--- src/rtl/hall98_fetch.sv ---
// Instruction fetch/decode stage for the hall98 core: reads ROM words, unpacks them into opcode/re/n, and holds each for HOLD_CYCLES.
// Optional illegal-opcode trap enabled by defining HALL98_FETCH_ILLEGAL_TRAP_EN.
module hall98_fetch #(
  parameter int         PROG_DEPTH  = 64,
  parameter int         AW          = 6,
  parameter int         HOLD_CYCLES = 50,
  parameter logic [7:0] HALT_OP     = 8'h00
) (
  input  logic          iclock,
  input  logic          reset,
  input  logic          start,
  output logic [AW-1:0] mem_addr,
  input  logic [31:0]   mem_rdata,
  output logic [31:0]   opcode,
  output logic [31:0]   re,
  output logic [31:0]   n,
  output logic          flag,
  output logic          busy,
  output logic [AW-1:0] pc,
  output logic          err
);

  localparam int CW = $clog2(HOLD_CYCLES) + 1;

  typedef enum logic [2:0] {
    S_IDLE,
    S_FETCH,
    S_LATCH,
    S_ISSUE,
    S_DONE
  } state_t;

  state_t        r_state;
  state_t        w_state_nxt;

  logic [CW-1:0] r_cnt;
  logic [AW-1:0] r_pc;
  logic [AW-1:0] r_mem_addr;
  logic [7:0]    r_op;
  logic [7:0]    r_re;
  logic [15:0]   r_n;
  logic          r_flag;
  logic          r_busy;
  logic          r_err;

  logic [7:0]    w_word_op;
  logic          w_is_halt;
  logic          w_illegal;
  logic          w_last_pc;
  logic          w_hold_done;
  logic          w_start_run;
  logic          w_issue;
  logic          w_trap;
  logic          w_advance;

  assign w_word_op   = mem_rdata[7:0];
  assign w_is_halt   = (w_word_op == HALT_OP);
  assign w_last_pc   = (r_pc == AW'(PROG_DEPTH - 1));
  assign w_hold_done = (r_cnt == '0);

`ifdef HALL98_FETCH_ILLEGAL_TRAP_EN
  // Legal set is the halt byte plus the contiguous core opcode range 0x45..0x4A.
  assign w_illegal = !w_is_halt && !((w_word_op >= 8'h45) && (w_word_op <= 8'h4A));
`else
  assign w_illegal = 1'b0;
`endif

  always_ff @(posedge iclock or posedge reset) begin
    if (reset) begin
      r_state <= S_IDLE;
    end else begin
      r_state <= w_state_nxt;
    end
  end

  always_comb begin
    w_state_nxt = r_state;
    w_start_run = 1'b0;
    w_issue     = 1'b0;
    w_trap      = 1'b0;
    w_advance   = 1'b0;
    case (r_state)
      S_IDLE: begin
        if (start) begin
          w_state_nxt = S_FETCH;
          w_start_run = 1'b1;
        end
      end
      S_FETCH: begin
        w_state_nxt = S_LATCH;
      end
      S_LATCH: begin
        if (w_is_halt) begin
          w_state_nxt = S_DONE;
        end else if (w_illegal) begin
          w_state_nxt = S_DONE;
          w_trap      = 1'b1;
        end else begin
          w_state_nxt = S_ISSUE;
          w_issue     = 1'b1;
        end
      end
      S_ISSUE: begin
        if (w_hold_done) begin
          if (w_last_pc) begin
            w_state_nxt = S_DONE;
          end else begin
            w_state_nxt = S_FETCH;
            w_advance   = 1'b1;
          end
        end
      end
      S_DONE: begin
        if (start) begin
          w_state_nxt = S_FETCH;
          w_start_run = 1'b1;
        end
      end
      default: begin
        w_state_nxt = S_IDLE;
      end
    endcase
  end

  // Address is registered on the edge entering FETCH so the ROM sees it for the whole FETCH cycle.
  always_ff @(posedge iclock or posedge reset) begin
    if (reset) begin
      r_pc       <= '0;
      r_mem_addr <= '0;
    end else if (w_start_run) begin
      r_pc       <= '0;
      r_mem_addr <= '0;
    end else if (w_advance) begin
      r_pc       <= r_pc + 1'b1;
      r_mem_addr <= r_pc + 1'b1;
    end
  end

  always_ff @(posedge iclock or posedge reset) begin
    if (reset) begin
      r_cnt <= '0;
    end else if (w_issue) begin
      r_cnt <= CW'(HOLD_CYCLES - 1);
    end else if ((r_state == S_ISSUE) && !w_hold_done) begin
      r_cnt <= r_cnt - 1'b1;
    end
  end

  // opcode is live only while in ISSUE; re/n keep their last values for the core.
  always_ff @(posedge iclock or posedge reset) begin
    if (reset) begin
      r_op <= '0;
      r_re <= '0;
      r_n  <= '0;
    end else if (w_issue) begin
      r_op <= mem_rdata[7:0];
      r_re <= mem_rdata[15:8];
      r_n  <= mem_rdata[31:16];
    end else if (w_state_nxt != S_ISSUE) begin
      r_op <= '0;
    end
  end

  always_ff @(posedge iclock or posedge reset) begin
    if (reset) begin
      r_flag <= 1'b0;
      r_busy <= 1'b0;
      r_err  <= 1'b0;
    end else begin
      r_flag <= (w_state_nxt == S_DONE);
      r_busy <= (w_state_nxt == S_FETCH) || (w_state_nxt == S_LATCH) ||
                (w_state_nxt == S_ISSUE);
      if (w_start_run) begin
        r_err <= 1'b0;
      end else if (w_trap) begin
        r_err <= 1'b1;
      end
    end
  end

  assign mem_addr = r_mem_addr;
  assign pc       = r_pc;
  assign opcode   = {24'b0, r_op};
  assign re       = {24'b0, r_re};
  assign n        = {16'b0, r_n};
  assign flag     = r_flag;
  assign busy     = r_busy;
  assign err      = r_err;

endmodule
--- config.mk ---
export PLATFORM = asap7
export DESIGN_NAME = hall98_fetch
export DESIGN_NICKNAME = d
export VERILOG_FILES = /design/src/rtl/hall98_fetch.sv
export SDC_FILE = /design/constraint.sdc
export NUM_CORES = 1
export LEC_CHECK = 0
export ABC_AREA = 1
export BUFFER_PORTS_ARGS = -buffer_cell BUFx2_ASAP7_75t_R
export CAP_MARGIN = 5
export CORE_ASPECT_RATIO = 1.4
export CORE_MARGIN = 0.75
export CORE_UTILIZATION = 35
export CORNER = BC
export DETAILED_ROUTE_END_ITERATION = 7
export REMOVE_ABC_BUFFERS = 1
export SYNTH_ARGS = -nofsm -noshare
export SYNTH_HDL_FRONTEND = slang
export SYNTH_SLANG_ARGS = --single-unit
--- constraint.sdc ---
# times in ps, capacitances in fF
create_clock -name iclock -period 330 [get_ports iclock]
set_clock_uncertainty 10 [all_clocks]
set_input_delay 66 -clock iclock [delete_from_list [all_inputs] [get_ports iclock]]
set_output_delay 66 -clock iclock [all_outputs]
set_load 0.5 [all_outputs]
Word-level counts from Yosys, hierarchy flattened --
Cells that the tools add are included.
Storage, ports and cells: bits of input ports 35, bits in registers 51, word-level logic and storage cells 51
Cells by class: reductions and logical operators 11, eq/ne operators 10, multiplexer cells 19, add/subtract/negate cells 2
Operators by type and width (number):
- 2-to-1 mux 8 bit | 2
- 2-to-1 mux 7 bit | 2
- == test 3 x 2 -> 1 bit (second input constant) | 4
- 2-to-1 mux 3 bit | 4
- 2-to-1 mux 6 bit | 2
- case mux 3 bit (4 select lines) | 1
- zero test 8 bit | 1
- 2-to-1 mux 1 bit | 8
- zero test 7 bit | 1
- subtractor 7 x 1 -> 7 bit (second input constant) | 1
- adder 6 x 1 -> 6 bit (second input constant) | 1
- == test 3 x 1 -> 1 bit (second input constant) | 2
- == test 3 bit (second input constant) | 2
- == test 6 bit (second input constant) | 1
- nonzero test 2 bit | 3
- zero test 3 bit | 1
- inequality test 3 x 2 -> 1 bit (second input constant) | 1
- logical OR 1 bit | 2
- OR reduction 2 bit | 1
- logical AND 1 bit | 1
- zero test 1 bit | 1

Logic depth before layout (Yosys ltp) --
Gate-level depths: netlist (run 1).
word-level depth 7, gate-level depth with buffers 8, gate-level depth less buffers 7

Worst setup path before layout (run 1) --
OpenSTA, ideal clock, no wires.
path kind reg-to-reg, start register r_cnt[0], end register r_busy (netlist: busy), path buffers 0, arrival 178.5 ps, data required time 304.9 ps, setup time 15.1 ps, cell stages (with the launch flop) 8, path slack 126.5 ps, path through DFFASRHQNx1 -> NAND2x2 -> INVx3 -> NAND2x2 -> OAI21x1 -> NAND2x2 -> OAI21x1 -> NAND2x2
Between the ends: cells in the longest elaborated chain, start to end 6, elaborated cells between the ends (all ways) 8, those cells by class eq/ne (3); mux (2); reduce/logical (3)
Ends and longest elaborated chain:
- start, declared | RTL line 36 | logic [CW-1:0] r_cnt;
- start signal, assigned | RTL line 143 | r_cnt <= CW'(HOLD_CYCLES - 1);
- start signal, assigned | RTL line 145 | r_cnt <= r_cnt - 1'b1;
- zero test 7 bit * | RTL line 59 | assign w_hold_done = (r_cnt == '0);
- 2-to-1 mux 3 bit * | RTL line 104 | if (w_hold_done) begin
- case mux 3 bit (4 select lines) * | RTL line 82 | case (r_state)
- == test 3 x 1 -> 1 bit or == test 3 x 2 -> 1 bit (tied branches) | RTL line 171 | r_busy <= (w_state_nxt == S_FETCH) || (w_state_nxt == S_LATCH) ||
- logical OR 1 bit | RTL line 171
- logical OR 1 bit * | RTL line 171
- end signal, assigned | RTL line 171
- end, declared | RTL line 43 | logic r_busy;
Mark *: on every way between the ends. The rest lies on a longest branch, timed or not. A chain may end at the register's enable or synchronous reset.

Worst setup path after layout (run 1) --
start register r_state[0], end register r_cnt[6]
Between the ends: cells in the longest elaborated chain, start to end 3, elaborated cells between the ends (all ways) 6, those cells by class eq/ne (2); mux (2); reduce/logical (2)
Ends and longest elaborated chain:
- start, declared | RTL line 33 | state_t r_state;
- start signal, assigned | RTL line 72 | r_state <= w_state_nxt;
- == test 3 x 2 -> 1 bit (on tied branches) | RTL line 82, 144
- 2-to-1 mux 1 bit or logical AND 1 bit (tied branches) | RTL line 82, 144
- 2-to-1 mux 7 bit or nonzero test 2 bit (tied branches)
Several ways; a longest one is shown, not always the timed one.

==> results of run 1 <==
## per-stage QoR
step | total power [W] | hold slack (ps)
floorplan | 0.000870 | 30.1
global placement | 0.00103 | 31.2
detailed placement | 0.00103 | 31.7
CTS | 0.00115 | 21.2
global route | 0.00119 | 19.2
finish | 0.00114 | 21.6
## logic make-up (layout without fill, tap and decap cells)
family	after synthesis	after routing	share of synthesized area (%)
flip-flops	49	49	44.5
AND/OR/NAND/NOR	75	75	19.1
other	2	114	0.209
XOR/XNOR	6	6	2.30
buffers and inverters	133	144	20.3
AO/OA/AOI/OAI	56	56	13.5
## state kept, by name, summed over array words and instances, names as in the netlist
register and flops:
flag 1, mem_addr 6, r_op 8, r_cnt 7
r_re 8, r_state 2, r_n 16, busy 1
## metal layers
metal  share of wire (%)  global-route usage [%]  vias up
M1                     -                       -     1037
M3                    49                    12.1      172
M4                    11                    2.70       80
M6                     0                       0        0
M7                     0                       0        -
M5                   7.3                    3.15        0
M2                    33                    10.5     1340
## where the power goes
part	switching, W	internal, W	leakage (nW)
logic	0.000293	0.000296	15.2
clock network	0.0000775	0.0000428	0.576
registers	0.0000720	0.000357	5.52
total	0.000442	0.000695	21.3
## worst min path at each step
stage / end / from / slack [ps] / cells after the start
finish: r_n[13] / mem_rdata[29] / 22 / 2
global route: r_n[0] / mem_rdata[16] / 19 / 2
detailed placement: r_cnt[2] / r_cnt[2] / 32 / 1
floorplan: r_cnt[2] / r_cnt[2] / 30 / 1
CTS: r_n[7] / mem_rdata[23] / 21 / 2
global placement: r_cnt[2] / r_cnt[2] / 31 / 1
## cells in the final DEF (no fill, tap or decap)
cell         synthesis  final
XNOR2x2              1      1
NOR2x2               2      2
AO21x1              31     31
OAI22x1              2      2
XOR2x2               5      5
INVx2                5      5
NOR2x1              19     19
BUFx2               72     80
OAI21x1             10     10
DFFASRHQNx1         49     49
AND3x1               2      2
OA21x2               2      2
BUFx4                0      5
INVx4                1      2
INVx1               47     47
AND2x2              25     25
NOR3x2               1      1
INVx3                1      2
TIEHIx1              1     49
BUFx3                5      2
NAND3x1              9      9
INVx5                0      1
AOI21x1              7      7
TIELOx1              1     65
NAND2x1             10     10
AO32x1               4      4
NAND2x2              4      4
NOR3x1               3      3
## worst max-delay path: stages, from the launching register on
cell         delay (ps)
DFFASRHQNx1          64
INVx2                14
NOR3x1               20
OAI21x1              22
INVx2                40
AOI21x1              24
AND2x2               17
## layout make-up
type	instances	area, um2
multi-input combinational	137	14.6
inverter	54	2.51
tie	114	4.99
clock buffer	5	0.510
fill	685	66.3
timing repair buffer	82	6.01
clock inverter	3	0.262
tap	94	2.74
sequential	49	18.6
==> key figures, run 1 <==
Run status
  • Status: finished, final reports clean

Synthesis
  • Synth cell count leaders: BUFx2, DFFASRHQNx1, INVx1, AO21x1, AND2x2
  • Syn. warnings: 1
  • #FFs+latches synth: ~50
  • Leading area contributor after synthesis: DFFASRHQNx1
  • Seq/Total Area, Yosys: roughly 44%
  • Synth top area cells: DFFASRHQNx1, BUFx2, AO21x1, AND2x2, INVx1
  • Synth Area per Inst: 0.130 um2
  • Top FF cell, synth: DFFASRHQNx1
  • Cells after Synth: 321
  • Post-synthesis cell area: 41.8 um2
  • Distinct cells, synth: 27
  • Yosys top cell area share: between 40 and 50%
  • Async SR Flop Fraction: 100%
  • Most numerous cell in the Yosys netlist: BUFx2

Finish
  • Core Util, Final: between 40% and 50%
  • NumNets Final: between 400 and 500
  • Share of cells above drive strength 1: a little under a third
  • Final non-filler cell area: 50.2 um2
  • Non-filler cells, final: 538
  • ANT cells: 0
  • Syn-to-layout area delta: 20.2%

Detailed routing
  • WL final: between 700 and 800 um
  • Via/cell ratio: a little under 5
  • WL M3: about 350 um
  • M4 WL: between 70 and 80 um
  • Drt drc: 0
  • DR WL/cell: 1.32 um
  • Final ANT Viol Nets: 0
  • 1st-iter DRT viols: 28
  • DRT M2 WL: approximately 230 um
  • Vias: around 2600
  • DRT Pass-1 Iters: 4

CTS
  • # H-tree levels: 2
  • CTS clock-pin slew for the worst setup and hold paths: between 20 and 25 ps
  • Post-CTS Setup Bufs: 0
  • CTS Root Cell: BUFx4
  • CTS tree: done
  • CTS Buffer Depth: 2
  • CTS Buf Count: 5
  • Clock sink total: 49
  • Post-CTS sizing: 0
  • Hold-fix buffers, CTS: 0
  • Worst-Skew Late Latency: about 44 ps

Floorplanning
  • Ports: 146
  • Chip width: between 10 and 15 um
  • Die H: between 10 and 15 um
  • Die ar.: between 150 and 200 um2
  • Row cnt: 47
  • Core box area: 116 um2
  • Starting Density: approximately 36%

Timing
  • Slew @ Worst Pin: between 100 and 150 ps
  • Fmax: 4.41 GHz
  • Tmin final: 227 ps
  • Final Setup Violations: 0
  • Setup slack after layout: ~100 ps
  • Unrepaired setup endpoints after global routing: no
  • Max-slew violation count: 0
  • Final worst path period share: between 60% and 70%
  • Fin Setup TNS: 0 ps
  • Relative slew margins: between 60% and 70%
  • Fin. Hold Viols: 0

Power
  • Pwr/cell area: 22700 nW/um2
  • Worst-case vdd ir drop: 4710 uV
  • P_leak: 21.3 nW

Place
  • Dpl cells: 530
  • Post-DP HPWL: approximately 570 um
  • IO Port Bufs: 80
  • Placed Area: between 40 and 50 um2
  • GP Congestion: roughly 0.54
  • Place WS: 94.9 ps

GRT
  • Vias in the first global route: between 2000 and 3000
  • First-pass GRT wire length: 1.16 mm
  • GRT overflow: 0
  • Total track usage: between 5 and 6%
  • Pin count of the biggest net entering global routing: 50

Critical path
  • Crit start category: register
  • Worst Reg-to-Reg Cells: 6
  • Critical path fanouts, max: 31
  • Reg2reg setup slack: ~100 ps
  • CP Launch Point: r_state[0]
  • WP data required: approximately 350 ps
  • Critical Path Sink: r_cnt[6]
  • Reg2reg end: r_cnt[6]
  • WS Path Type: register to register
  • Worst r2r src: r_state[0]
  • Crit. End Element: register
  • CP arrival: ~250 ps

Hold path
  • HP Class: input port to register

Flow run
  • Max-cap check violation count: 0
Note: power is estimated with default switching activity, not from simulation.
==> inputs of run 2 (changes only) <==
--- a/config.mk
+++ b/config.mk
@@ -5,7 +5,7 @@
 export SDC_FILE = /design/constraint.sdc
 export NUM_CORES = 1
 export LEC_CHECK = 0
-export ABC_AREA = 1
+export ABC_AREA = 0
 export BUFFER_PORTS_ARGS = -buffer_cell BUFx2_ASAP7_75t_R
 export CAP_MARGIN = 5
 export CORE_ASPECT_RATIO = 1.4
@@ -13,6 +13,7 @@
 export CORE_UTILIZATION = 35
 export CORNER = BC
 export DETAILED_ROUTE_END_ITERATION = 7
+export PLACE_DENSITY = 0.65
 export REMOVE_ABC_BUFFERS = 1
 export SYNTH_ARGS = -nofsm -noshare
 export SYNTH_HDL_FRONTEND = slang
==> constraint.sdc (replaced) <==
# times in ps, capacitances in fF
create_clock -name iclock -period 200 [get_ports iclock]
set_clock_uncertainty 10 [all_clocks]
set_input_delay 40 -clock iclock [delete_from_list [all_inputs] [get_ports iclock]]
set_output_delay 40 -clock iclock [all_outputs]
set_load 0.5 [all_outputs]
==> run 2 against run 1 <==
  * Design area rose by 5.6%
  * Setup slack got worse by 96 ps
  * Maximum frequency rose by 18%
  * Sequential cell count did not move
  * Combinational power rose by 58%
  * First-iteration DRC count rose to 2.8 times the previous value
  * Synthesized area fell by 2.3%
  * Power rose by 54%
  * Largest cell class unchanged
  * Largest power group unchanged
==> key figures, run 2 <==
Place
  • Post-DP HPWL: 642 um (+12%)
  • GP Congestion: 0.530 (-1.8%)
  • Placed Area: 49.8 um2 (+0.86%)
  • IO Port Bufs: 80 (unchanged)

Finish
  • Core Util, Final: 46.1% (+3.0 points)
  • Most frequent cells in the layout: BUFx2, TIELOx1, DFFASRHQNx1, TIEHIx1, INVx1
  • Share of cells above drive strength 1: 38.0% (+7.1 points)
  • NumNets Final: 513 (+7.3%)
  • Syn-to-layout area delta: 30.0%
  • Fillers: 611 (-11%)
  • Largest regs: r_n x16, r_op x8, r_re x8
  • ANT cells: 0 (unchanged)
  • Commonest non-fill, non-tap cell in the layout: BUFx2
  • Final non-filler cell area: 53.0 um2 (+5.6%)
  • Largest register by flop count: r_n
  • Max reg flops: 16 (unchanged)

Critical path
  • Critical path buffers and inverters: 0 (-2)
  • Worst Reg-to-Reg Cells: 4 (-2)
  • Worst path slowest cell: DFFASRHQNx1
  • CP cell instances: AND5x2 -> AND3x4 -> AND5x1 -> AO211x2
  • WS Path Type: register to register
  • Max stage delay on crit path: 50 ps (-14 ps)
  • Crit. End Element: register
  • Critical path depth: 4 (-2)
  • CP arrival: 213 ps (-35 ps)
  • Crit start category: register
  • Critical path fanouts, max: 14 (-55%)
  • WP data required: 221 ps (-131 ps)
  • Family with the most delay on the worst path: simple AND/OR/NAND/NOR gates

CTS
  • CTS Buffer Depth: 2 (unchanged)
  • Post-CTS sizing: 0 (unchanged)
  • Hold-fix buffers, CTS: 32 (+32)
  • CTS clock-pin slew for the worst setup and hold paths: 21 ps (about the same)
  • CTS tree: done
  • Worst-Skew Late Latency: 43 ps (about the same)
  • Post-CTS Setup Bufs: 0 (unchanged)
  • Clock sink total: 49 (unchanged)
  • CTS Buf Count: 5 (unchanged)
  • # H-tree levels: 2 (unchanged)
  • CTS Root Cell: BUFx4

Detailed routing
  • DRT Pass-1 Iters: 4 (unchanged)
  • Final ANT Viol Nets: 0 (unchanged)
  • M4 WL: 79 um (+1.3%)
  • Vias: 3100 (+18%)
  • Drt drc: 0 (unchanged)
  • WL final: 849 um (+20%)
  • Via/cell ratio: 5.41 (+11%)
  • WL M3: 426 um (+23%)
  • DRT M2 WL: 295 um (+27%)
  • 1st-iter DRT viols: 77 (+180%)
  • DR WL/cell: 1.48 um (+12%)

Timing
  • Final worst path period share: 96.4% (+28 points)
  • Fin Setup TNS: 0 ps (unchanged)
  • Unrepaired setup endpoints after global routing: no
  • Fmax: 5.19 GHz (+18%)
  • Tmin final: 193 ps (-34.1 ps)
  • Final Setup Violations: 0 (unchanged)
  • Max-slew violation count: 0 (unchanged)
  • Slew @ Worst Pin: 122 ps (+14.9 ps)
  • Relative slew margins: 61.8% (-4.6 points)
  • Fin. Hold Viols: 0 (unchanged)

Synthesis
  • #FFs+latches synth: 49 (unchanged)
  • Yosys top cell area share: 45.5% (+1.1 points)
  • Synth cell count leaders: BUFx2, DFFASRHQNx1, INVx1, AO21x1, OA21x2
  • Most numerous cell in the Yosys netlist: BUFx2
  • Post-synthesis cell area: 40.8 um2 (-2.3%)
  • Cells after Synth: 313 (-2.5%)
  • Async SR Flop Fraction: 100% (unchanged)
  • Synth Area per Inst: 0.130 um2 (+0.16%)
  • Leading area contributor after synthesis: DFFASRHQNx1
  • Top FF cell, synth: DFFASRHQNx1
  • Synth top area cells: DFFASRHQNx1, BUFx2, AO21x1, OA21x2, INVx1
  • Distinct cells, synth: 34 (+26%)
  • Seq/Total Area, Yosys: 45.5% (+1.1 points)
  • Syn. warnings: 1 (unchanged)

Flow run
  • Max-cap check violation count: 0 (unchanged)

Floorplanning
  • Die ar.: 152 um2 (-2.1%)
  • Row cnt: 47 (unchanged)
  • Starting Density: 35.4% (-0.42 points)
  • Die H: 14.3 um (-1.1%)
  • Ports: 146 (unchanged)
  • Core box area: 115 um2 (-1.2%)
  • Chip width: 10.6 um (-1.0%)

Hold path
  • HP Class: input port to register
  • Hold-critical path depth: 3 (+1)

Power
  • Pwr/cell area: 33100 nW/um2 (+46%)
  • P_leak: 23.9 nW (+12%)
  • Worst-case vdd ir drop: 7310 uV (+55%)

Run status
  • Status: finished, final reports clean

GRT
  • GRT overflow: 0 (unchanged)
  • First-pass GRT wire length: 1.36 mm (+17%)
  • Total track usage: 6.83% (+1.0 points)
  • Vias in the first global route: 3129 (+13%)
  • Pin count of the biggest net entering global routing: 50 (unchanged)
==> run 2: cell count changes after synthesis, moves of 6 or more <==
cell,delta
AND2x2,-22
BUFx2,+6
NAND3x1,-7
NOR2x1,-12
OA21x2,+24
OAI21x1,-9
==> run 2: worst paths after layout <==
kind / slack (ps) / start / endpoint
hold / removal: 10 / mem_rdata[6] / r_op[6]
min in group asynchronous: 12 / reset / r_n[5]
hold reg to reg: 39 / r_op[6] / r_op[6]
max in group asynchronous: 136 / reset / r_op[4]
setup / recovery: 7 / r_cnt[4] / mem_addr[1]
setup reg to reg: 7 / r_cnt[4] / mem_addr[1]
==> run 2: stage by stage <==
stage	hold slack (ps)	cells	power, W	setup WS, ps
finish	9.93	573	0.00176	7.23
global route	7.69	573	0.00183	2.11
CTS	8.39	573	0.00177	6.64
detailed placement	39.1	533	0.00155	-5.42
global placement	38.7	533	0.00154	-4.03
floorplan	32.0	341	0.00125	-83.3
==> run 2: kinds of logic after synthesis <==
group / synth area share [%]
AO/OA/AOI/OAI: 21.0
buffers and inverters: 20.5
flip-flops: 45.5
AND/OR/NAND/NOR: 12.3
XOR/XNOR: 0.393
other: 0.215
==> run 2: layer usage <==
metal | global-route usage [%] | vias up | part of all wire, %
M7 | 0 | - | 0
M6 | 0 | 0 | 0
M5 | 2.95 | 0 | 5.5
M4 | 2.43 | 71 | 9.3
M3 | 14.3 | 219 | 50
M2 | 13.5 | 1628 | 35
M1 | - | 1182 | -
==> run 2: worst reg2reg max path, delay by kind of cell (launching register included) <==
kind	cells	stage delay [ps]
AO/OA/AOI/OAI	1	18
flip-flops	1	50
AND/OR/NAND/NOR	3	103
==> run 2: final cells by class <==
cell class              count  area, um2  area share (%)
multi-input cells         130       13.7            25.9
clock inverters             2      0.160           0.302
tie cells                 114       4.99            9.40
repair buffers            130       10.0            18.9
flip-flops and latches     49       18.6            35.0
well taps                  94       2.74            5.17
inverters                  48       2.10            3.96
clock buffers               6      0.685            1.29
==> run 2: power breakdown <==
part | switching [W] | total (W) | internal, W
clock | 0.000119 | 0.000207 | 0.0000885
combinational | 0.000427 | 0.000930 | 0.000503
sequential | 0.0000549 | 0.000620 | 0.000565
total | 0.000600 | 0.00176 | 0.00116
==> inputs of run 3 (changes only) <==
--- a/config.mk
+++ b/config.mk
@@ -14,6 +14,7 @@
 export CORNER = BC
 export DETAILED_ROUTE_END_ITERATION = 7
 export PLACE_DENSITY = 0.65
+export RECOVER_POWER = 25
 export REMOVE_ABC_BUFFERS = 1
 export SYNTH_ARGS = -nofsm -noshare
 export SYNTH_HDL_FRONTEND = slang
==> run 3 against run 2 <==
  * Utilization hardly changed
  * Design area is essentially flat
  * First-iteration DRC count unchanged
  * Clock power about the same
  * Global-route usage did not move
  * Highest routed layer unchanged
  * Cell count did not move
==> key figures, run 3 (same netlist as run 2, synthesis figures left out) <==
Run status
  • Status: finished, final reports clean

Power
  • Sw frac: 34.2% (about the same)
  • Sequential power share: 35.3% (about the same)
  • Net Sw Power: 0.000600 W (about the same)
  • Pwr/cell area: 33100 nW/um2 (about the same)
  • P_leak: 23.9 nW (about the same)
  • Combinational share of power: 52.9% (about the same)
  • Clock Power Share: 11.8% (about the same)
  • Worst-case vdd ir drop: 7310 uV (about the same)
  • P_int: 0.00116 W (about the same)

GRT
  • First-pass GRT wire length: 1.36 mm (unchanged)
  • Pin count of the biggest net entering global routing: 50 (unchanged)
  • GRT overflow: 0 (unchanged)
  • Vias in the first global route: 3129 (unchanged)
  • Total track usage: 6.83% (unchanged)

Hold path
  • HP Class: input port to register

Finish
  • Max reg flops: 16 (unchanged)
  • Most frequent cells in the layout: BUFx2, TIELOx1, DFFASRHQNx1, TIEHIx1, INVx1
  • Syn-to-layout area delta: 30.0% (about the same)
  • Fillers: 612 (+0.16%)
  • Largest register by flop count: r_n
  • Largest regs: r_n x16, r_op x8, r_re x8
  • Commonest non-fill, non-tap cell in the layout: BUFx2
  • Non-filler cells, final: 573 (unchanged)
  • NumNets Final: 513 (unchanged)
  • ANT cells: 0 (unchanged)
  • Share of cells above drive strength 1: 38.0% (unchanged)
  • Core Util, Final: 46.0% (about the same)

Timing
  • Fmax: 5.19 GHz (unchanged)
  • Tmin final: 193 ps (unchanged)
  • Max-slew violation count: 0 (unchanged)
  • Setup slack after layout: 7.23 ps (unchanged)
  • Unrepaired setup endpoints after global routing: no
  • Final worst path period share: 96.4% (unchanged)
  • Fin. Hold Viols: 0 (unchanged)
  • Relative slew margins: 48.2% (-14 points)
  • Fin Setup TNS: 0 ps (unchanged)
  • Slew @ Worst Pin: 166 ps (+43.3 ps)
  • Hold slack: 9.93 ps (unchanged)
  • Final Setup Violations: 0 (unchanged)

CTS
  • CTS tree: done
  • # H-tree levels: 2 (unchanged)
  • Post-CTS Setup Bufs: 0 (unchanged)
  • Post-CTS sizing: 0 (unchanged)
  • CTS Buffer Depth: 2 (unchanged)
  • CTS clock-pin slew for the worst setup and hold paths: 21 ps (about the same)
  • CTS Root Cell: BUFx4
  • Worst-Skew Late Latency: 43 ps (about the same)
  • CTS Buf Count: 5 (unchanged)
  • Clock sink total: 49 (unchanged)

Floorplanning
  • Core box area: 115 um2 (unchanged)
  • Ports: 146 (unchanged)
  • Die H: 14.3 um (unchanged)
  • Chip width: 10.6 um (unchanged)
  • Starting Density: 35.4% (unchanged)
  • Die ar.: 152 um2 (unchanged)
  • Row cnt: 47 (unchanged)

Place
  • IO Port Bufs: 80 (unchanged)
  • Dpl cells: 533 (unchanged)
  • GP Congestion: 0.530 (unchanged)
  • Post-DP HPWL: 642 um (unchanged)
  • Place WS: -5.42 ps (unchanged)

Critical path
  • Crit start category: register
  • CP arrival: 213 ps (about the same)
  • WS Path Type: register to register
  • Critical path fanouts, max: 14 (unchanged)
  • WP data required: 221 ps (about the same)
  • Crit. End Element: register

Detailed routing
  • DRT Pass-1 Iters: 4 (unchanged)
  • Vias: 3098 (-0.065%)
  • DR WL/cell: 1.48 um (unchanged)
  • 1st-iter DRT viols: 77 (unchanged)
  • Via/cell ratio: 5.41 (about the same)
  • WL final: 849 um (unchanged)
  • Drt drc: 0 (unchanged)
  • Final ANT Viol Nets: 0 (unchanged)

Flow run
  • Max-cap check violation count: 0 (unchanged)
run 3: worst paths after layout:
check                              from           to  cells after the start  slack, ps
setup / recovery               r_cnt[4]  mem_addr[1]                      4          7
hold / removal             mem_rdata[6]      r_op[6]                      3         10
setup reg to reg               r_cnt[4]  mem_addr[1]                      4          7
hold reg to reg                 r_op[6]      r_op[6]                      2         39
max in group asynchronous         reset      r_op[4]                      3        117
min in group asynchronous         reset       r_n[5]                      3         27
run 3: through the flow:
step / power (W) / area [um2]
finish: 0.00176 / 53.0
global route: 0.00183 / 53.0
CTS: 0.00177 / 53.0
detailed placement: 0.00155 / 49.8
global placement: 0.00154 / 49.8
floorplan: 0.00125 / 39.4
run 3: worst max-delay path, stage by stage (launching register included):
cell	delay, ps
DFFASRHQNx1	50
AND5x2	37
AND3x4	30
AND5x1	32
AO211x2	18
run 3: what timing repair did:
action	4_1_cts	5_1_grt
endpoints found under the hold margin	32	0
setup endpoints to repair	0	0
hold buffers	32	0
run 3: area by class of cell:
type | count | area (um2) | share of cell area (%)
clock buffer | 6 | 0.685 | 1.29
multi-input combinational | 130 | 13.7 | 25.9
tap | 94 | 2.74 | 5.17
sequential | 49 | 18.6 | 35.0
clock inverter | 2 | 0.160 | 0.303
tie | 114 | 4.99 | 9.41
inverter | 48 | 2.10 | 3.96
timing repair buffer | 130 | 10.0 | 18.9
run 3: power by group through the flow:
| stage | registers, W | clock network (W) | logic [W] |
|---|---|---|---|
| after floorplan | 0.000644 | 0 | 0.000610 |
| after global placement | 0.000630 | 0 | 0.000910 |
| after detailed placement | 0.000632 | 0 | 0.000917 |
| after CTS | 0.000621 | 0.000213 | 0.000933 |
| after global routing | 0.000628 | 0.000222 | 0.000978 |
| final | 0.000620 | 0.000207 | 0.000929 |
run 3: routing by layer:
metal	part of all wire (%)	vias up	routed length (um)	global-route usage (%)
M3	50	219	426	14.3
M4	9.3	71	79	2.43
M5	5.5	0	47	2.95
M1	-	1182	-	-
M2	35	1626	295	13.5
M6	0	0	0	0
M7	0	-	0	0
